===== src/rtl/vga_pkg.sv =====
// Shared VGA raster definitions: default 640x480@60 timing and the 10-bit coordinate type
// that the level renderers consume as col/row.
package vga_pkg;

    localparam int COORD_W = 10;
    typedef logic [COORD_W-1:0] coord_t;

    localparam int H_VISIBLE_DEF = 640;
    localparam int H_FP_DEF      = 16;
    localparam int H_SYNC_DEF    = 96;
    localparam int H_BP_DEF      = 48;
    localparam int V_VISIBLE_DEF = 480;
    localparam int V_FP_DEF      = 10;
    localparam int V_SYNC_DEF    = 2;
    localparam int V_BP_DEF      = 33;

    localparam int H_TOTAL      = H_VISIBLE_DEF + H_FP_DEF + H_SYNC_DEF + H_BP_DEF;
    localparam int V_TOTAL      = V_VISIBLE_DEF + V_FP_DEF + V_SYNC_DEF + V_BP_DEF;
    localparam int H_SYNC_START = H_VISIBLE_DEF + H_FP_DEF;
    localparam int H_SYNC_END   = H_SYNC_START + H_SYNC_DEF - 1;
    localparam int V_SYNC_START = V_VISIBLE_DEF + V_FP_DEF;
    localparam int V_SYNC_END   = V_SYNC_START + V_SYNC_DEF - 1;

    localparam int BAR_WIDTH = 80;

    // Colour-bar index for the built-in test pattern: eight bars of BAR_WIDTH pixels.
    function automatic logic [2:0] bar_index(input coord_t x);
        return 3'(x / coord_t'(BAR_WIDTH));
    endfunction

endpackage


===== src/rtl/vga_axis_counter.sv =====
// One raster axis: wrapping position counter with sync and visible-region flags.
// Latency: count updates on the clk after en; flags are combinational from count.
// Backpressure: none, free-running whenever en is high.
module vga_axis_counter
    import vga_pkg::*;
#(
    parameter int VISIBLE = H_VISIBLE_DEF,
    parameter int FP      = H_FP_DEF,
    parameter int SYNC    = H_SYNC_DEF,
    parameter int BP      = H_BP_DEF
) (
    input  logic   clk,
    input  logic   reset,
    input  logic   en,
    output coord_t count,
    output logic   wrap,
    output logic   sync,
    output logic   visible
);

    localparam int TOTAL      = VISIBLE + FP + SYNC + BP;
    localparam int SYNC_START = VISIBLE + FP;
    localparam int SYNC_END   = SYNC_START + SYNC - 1;

    if (TOTAL > 1023) begin : g_total_too_big
        $error("vga_axis_counter: total of %0d does not fit the 10-bit counter", TOTAL);
    end

    always_ff @(posedge clk) begin
        if (reset) begin
            count <= '0;
        end else if (en) begin
            count <= wrap ? '0 : count + coord_t'(1);
        end
    end

    assign wrap    = en && (count == coord_t'(TOTAL - 1));
    assign sync    = (count >= coord_t'(SYNC_START)) && (count <= coord_t'(SYNC_END));
    assign visible = count < coord_t'(VISIBLE);

endmodule


===== src/rtl/vga_frame_driver.sv =====
// VGA pixel-timing master: raster counters, blank-masked registered colour and syncs, frame tick.
// Latency: col/row to DAC pins is one pixel (2 clk); VGA_TEST_PATTERN_EN swaps rgb_* for colour bars.
// Backpressure: none, the raster never stalls.
module vga_frame_driver
    import vga_pkg::*;
#(
    parameter int H_VISIBLE = H_VISIBLE_DEF,
    parameter int H_FP      = H_FP_DEF,
    parameter int H_SYNC    = H_SYNC_DEF,
    parameter int H_BP      = H_BP_DEF,
    parameter int V_VISIBLE = V_VISIBLE_DEF,
    parameter int V_FP      = V_FP_DEF,
    parameter int V_SYNC    = V_SYNC_DEF,
    parameter int V_BP      = V_BP_DEF
) (
    input  logic       clk,
    input  logic       reset,
    input  logic [7:0] rgb_r,
    input  logic [7:0] rgb_g,
    input  logic [7:0] rgb_b,
    output coord_t     col,
    output coord_t     row,
    output logic       pix_en,
    output logic       frame_tick,
    output logic [7:0] VGA_R,
    output logic [7:0] VGA_G,
    output logic [7:0] VGA_B,
    output logic       VGA_HS,
    output logic       VGA_VS,
    output logic       VGA_BLANK_N,
    output logic       VGA_SYNC_N,
    output logic       VGA_CLK
);

    logic       h_wrap;
    logic       h_sync;
    logic       h_vis;
    logic       v_wrap_unused;
    logic       v_sync;
    logic       v_vis;
    logic       visible;
    logic [7:0] src_r;
    logic [7:0] src_g;
    logic [7:0] src_b;

    always_ff @(posedge clk) begin
        if (reset) begin
            pix_en <= 1'b0;
        end else begin
            pix_en <= ~pix_en;
        end
    end

    vga_axis_counter #(
        .VISIBLE (H_VISIBLE),
        .FP      (H_FP),
        .SYNC    (H_SYNC),
        .BP      (H_BP)
    ) u_h_axis (
        .clk     (clk),
        .reset   (reset),
        .en      (pix_en),
        .count   (col),
        .wrap    (h_wrap),
        .sync    (h_sync),
        .visible (h_vis)
    );

    // Vertical axis advances only when the horizontal axis wraps.
    vga_axis_counter #(
        .VISIBLE (V_VISIBLE),
        .FP      (V_FP),
        .SYNC    (V_SYNC),
        .BP      (V_BP)
    ) u_v_axis (
        .clk     (clk),
        .reset   (reset),
        .en      (h_wrap),
        .count   (row),
        .wrap    (v_wrap_unused),
        .sync    (v_sync),
        .visible (v_vis)
    );

    assign visible = h_vis && v_vis;

`ifdef VGA_TEST_PATTERN_EN
    logic [2:0]  bar;
    logic [23:0] rgb_unused;

    assign bar        = bar_index(col);
    assign src_r      = {8{bar[2]}};
    assign src_g      = {8{bar[1]}};
    assign src_b      = {8{bar[0]}};
    assign rgb_unused = {rgb_r, rgb_g, rgb_b};
`else
    assign src_r = rgb_r;
    assign src_g = rgb_g;
    assign src_b = rgb_b;
`endif

    // Colour, syncs and blank share one pixel stage so they reach the DAC aligned.
    always_ff @(posedge clk) begin
        if (reset) begin
            VGA_R       <= '0;
            VGA_G       <= '0;
            VGA_B       <= '0;
            VGA_HS      <= 1'b1;
            VGA_VS      <= 1'b1;
            VGA_BLANK_N <= 1'b0;
        end else if (pix_en) begin
            VGA_R       <= visible ? src_r : '0;
            VGA_G       <= visible ? src_g : '0;
            VGA_B       <= visible ? src_b : '0;
            VGA_HS      <= ~h_sync;
            VGA_VS      <= ~v_sync;
            VGA_BLANK_N <= visible;
        end
    end

    // Fires at the start of vertical blanking so game state updates land off-screen.
    assign frame_tick = pix_en && (col == '0) && (row == coord_t'(V_VISIBLE));
    assign VGA_SYNC_N = 1'b0;
    assign VGA_CLK    = pix_en;

endmodule


===== config.mk =====
export PLATFORM = asap7
export DESIGN_NAME = vga_frame_driver
export DESIGN_NICKNAME = d
export VERILOG_FILES = /design/src/rtl/vga_pkg.sv /design/src/rtl/vga_axis_counter.sv /design/src/rtl/vga_frame_driver.sv
export SDC_FILE = /design/constraint.sdc
export NUM_CORES = 1
export LEC_CHECK = 0
export ABC_CLOCK_PERIOD_IN_PS = 190
export BUFFER_PORTS_ARGS = -buffer_cell BUFx2_ASAP7_75t_R
export CAP_MARGIN = 20
export CORE_MARGIN = 2
export CORE_UTILIZATION = 46
export CORNER = BC
export DETAILED_ROUTE_END_ITERATION = 6
export PLACE_DENSITY = 0.77
export SLEW_MARGIN = 10
export SYNTH_ARGS = -nofsm -noshare
export SYNTH_HDL_FRONTEND = slang
export SYNTH_HIERARCHICAL = 1
export SYNTH_MINIMUM_KEEP_SIZE = 0
export SYNTH_SLANG_ARGS = --single-unit

===== constraint.sdc =====
# times in ps, capacitances in fF
create_clock -name clk -period 190 [get_ports clk]
set_input_delay 47.5 -clock clk [delete_from_list [all_inputs] [get_ports clk]]
set_output_delay 47.5 -clock clk [all_outputs]
set_load 0.5 [all_outputs]

==> reports/results.env <==
CRIT_PATH_FREQUENT_CELL='BUFx3_ASAP7_75t_R'
FINAL-HOLD-VIOLATION-COUNT=0
IO_PINS=77
CTS_MAX_PATH_BUFFERS=2
SETUP_TOTAL_NEGATIVE_SLACK_PS=-107.6
WORST-PATH-MAX-FANOUT=2
REMAINING_DRC_ERRORS=0
TIGHTESTPINTRANSITION_PS=56.32
H-TREE-DEPTH=2
WORST_SLEW_MARGIN_REL_PCT=82.40
INITIAL_UTILIZATION_PCT=48.14
CP_DELAY_BY_FAMILY_TOP='simple AND/OR/NAND/NOR gates'
FP.DIEAREA_UM2=146.9
CRIT_PATH_START_KIND='flop'
LAYOUT_SETUP_WS_PS=-39.64
PLACE_AREA_UM2=39.34
CLOCK_TREE.ROOT_CELL='BUFx2_ASAP7_75t_R'
FINAL.PERIOD_UTILIZATION_PCT=120.9
DIE_Y_EXTENT_UM=12.12
AREAGROWTHSYNTHTOFINISH_PCT=34.76
HOLDCRITPATHCLASS='in2reg'
CLK_TRANSITION_REPORTED_PATHS_PS=33
FINAL_HPWL_DP_UM=589.8
FIN_NETS=366
PWR_DENSITY_CELL_nW_PER_UM2=16590
CTS_TREE='done'
TIMING.CRITICAL_PATH.TO_TYPE='output port'
VDD_IR_DROP_MAX_mV=4.254
REQUIRED_PS=143
NUMBER_OF_GLOBAL_ROUTE_VIAS_BEFORE_REPAIR=2332
COUNT_OF_ENDPOINTS_FAILING_SETUP_IN_THE_FINAL_REPORT=9
WL_UM=733
FAILING_CHECKS='setup timing'
PATH_BUF_INV=3
GRT_PASS1_WL_UM=1166
LAYOUT.AREA.SEQ_UM2=14.00
FINALINSTANCEAREA_UM2=40.87
RSZ0062_AT_GRT='yes'
DRT.ANTENNA.VIOLATING_NETS=0
CRITPATHMAXSTAGEDELAY_PS=44
INITIALDRTVIOLATIONCOUNT=53
PLACEABLECOREAREA_UM2=63.00
CRITPATHKIND='reg2out'
ROUTED-VIA-COUNT=2518
ROUTED_WIRE_LENGTH_PER_INSTANCE_UM=1.837
SYN_AVG_CELL_AREA_UM2=0.1313
M2WIRELENGTH_UM=286
CLOCK_SINKS=48
TOTAL_AREA_OF_MULTI_INPUT_COMBINATIONAL_CELLS_UM2=12.87
TIMING.MAX_CAP.VIOLATIONS=0
P_LEAK_uW=0.02824
M3_LENGTH_UM=340
M4_LENGTH_UM=69
TOTAL_TRACK_USAGE_PCT=6.029
DIE_W_UM=12.12
SYNTHCELLS=231
PORT_BUFFERS=75
CTS.HOLD.BUFFERS_ADDED=0
VIASPERCELL=6.311
NUM_ANTENNA_CELLS=0
NUMCTSBUFFERS=5
PLACEMENT_ROWS=29
POST-ROUTE-UTIL_PCT=64.87
CP_CELL_SEQUENCE='BUFx3 > INVx1 > OR4x1 > OR3x1 > NOR3x1 > BUFx3'
FINCLKSKEW_PS=4.010
REPORT.FINAL.SLEW_VIOL_COUNT=0
CLKLATENCYLATEPIN_PS=42
DRT_PASS1_ITERATIONS=3
MAPPEDNETLISTNETS=257
PERIOD_NEEDED_PS=229.6
CRITPATHARRIVALTIME_PS=182
FINAL.FILL_COUNT=364
SYN-CELL-AREA_UM2=30.33
GRT_START_MAX_NET_PINS=29
TOTAL_POWER_uW=677.9
OUTCOME='complete, but fails checks'
YOSYS_WARNINGS=34
CRIT_PATH_TOP_DELAY_CELL='DFFHQNx1_ASAP7_75t_R'
GLOBAL_ROUTE.OVERFLOW_TOTAL=0
HIGHEST_LAYER='M5'
FMAX_MHz=4355
LAYOUT-DRIVE-GT1-SHARE_PCT=54.25
PLACE.GP.CONGESTION=0.5475
==> cells in the final DEF, fill, tap and decap left out, types with 2 or more instances in the layout <==
master / instances
BUFx4f_ASAP7_75t_R: 3
BUFx3_ASAP7_75t_R: 35
AND2x2_ASAP7_75t_R: 9
AND4x2_ASAP7_75t_R: 3
INVx2_ASAP7_75t_R: 9
XNOR2x2_ASAP7_75t_R: 7
AO21x1_ASAP7_75t_R: 8
OAI21x1_ASAP7_75t_R: 5
OR2x2_ASAP7_75t_R: 5
OR4x1_ASAP7_75t_R: 8
OA211x2_ASAP7_75t_R: 2
BUFx6f_ASAP7_75t_R: 2
OR5x1_ASAP7_75t_R: 7
INVx4_ASAP7_75t_R: 2
AND5x1_ASAP7_75t_R: 2
AO32x2_ASAP7_75t_R: 19
BUFx2_ASAP7_75t_R: 78
NAND2x1_ASAP7_75t_R: 6
AND3x1_ASAP7_75t_R: 9
INVx3_ASAP7_75t_R: 2
DFFHQNx1_ASAP7_75t_R: 48
AO32x1_ASAP7_75t_R: 5
OR3x1_ASAP7_75t_R: 7
AND2x4_ASAP7_75t_R: 3
INVx1_ASAP7_75t_R: 44
AOI21x1_ASAP7_75t_R: 2
==> worst paths after layout <==
kind,start,end,slack (ps),cells after the start
setup / recovery,u_h_axis/count[6],frame_tick,-40,6
hold reg to reg,VGA_BLANK_N,VGA_BLANK_N,47,2
hold / removal,rgb_g[4],VGA_G[4],15,2
setup reg to reg,u_h_axis/count[1],u_v_axis/count[0],-11,8
==> sequential cells by signal, indices dropped and copies added (netlist names) <==
name and count:
u_v_axis/count 10, u_h_axis/count 10, VGA_G 8, VGA_CLK 1, VGA_R 8, VGA_HS 1, VGA_BLANK_N 1, VGA_VS 1
VGA_B 8
==> where the power goes <==
part           switching (µW)  leakage (µW)  internal, µW
combinational            39.5        0.0200          50.8
clock                     129      0.000435          56.7
sequential               4.91       0.00777           397
total                     173        0.0282           505
==> what timing repair did <==
| item | in CTS | in global routing |
|---|---|---|
| setup buffers | 8 | 0 |
| pin swaps | 6 | 5 |
| setup endpoints to repair | 8 | 13 |
| gates resized for setup | 7 | 4 |
| endpoints found under the hold margin | 0 | 0 |
==> metal layers <==
| layer | track usage [%] | vias up |
|---|---|---|
| M1 | - | 1005 |
| M2 | 12.43 | 1311 |
| M3 | 12.00 | 160 |
| M4 | 2.925 | 42 |
| M5 | 1.956 | 0 |
| M6 | 0 | 0 |
| M7 | 0 | - |
==> cell type report <==
class | instances | share of cell area [%]
Multi-Input combinational cell | 116 | 31.50
Clock buffer | 6 | 1.177
Timing Repair Buffer | 112 | 21.80
Inverter | 56 | 6.600
Tap cell | 58 | 4.138
Sequential cell | 48 | 34.25
Clock inverter | 2 | 0.4281
Tie cell | 1 | 0.1070
==> through the flow <==
| stage | std cells | setup slack (ps) | hold slack [ps] |
|---|---|---|---|
| 2_1_floorplan | 231 | -12.16 | 43.95 |
| 3_3_place_gp | 384 | -2.278 | 45.05 |
| 3_5_place_dp | 384 | -4.331 | 45.07 |
| 4_1_cts | 400 | -43.27 | 13.65 |
| 5_1_grt | 399 | -46.58 | 12.08 |
| 6_report | 399 | -39.64 | 14.75 |
Note: power is estimated with default switching activity, not from simulation.
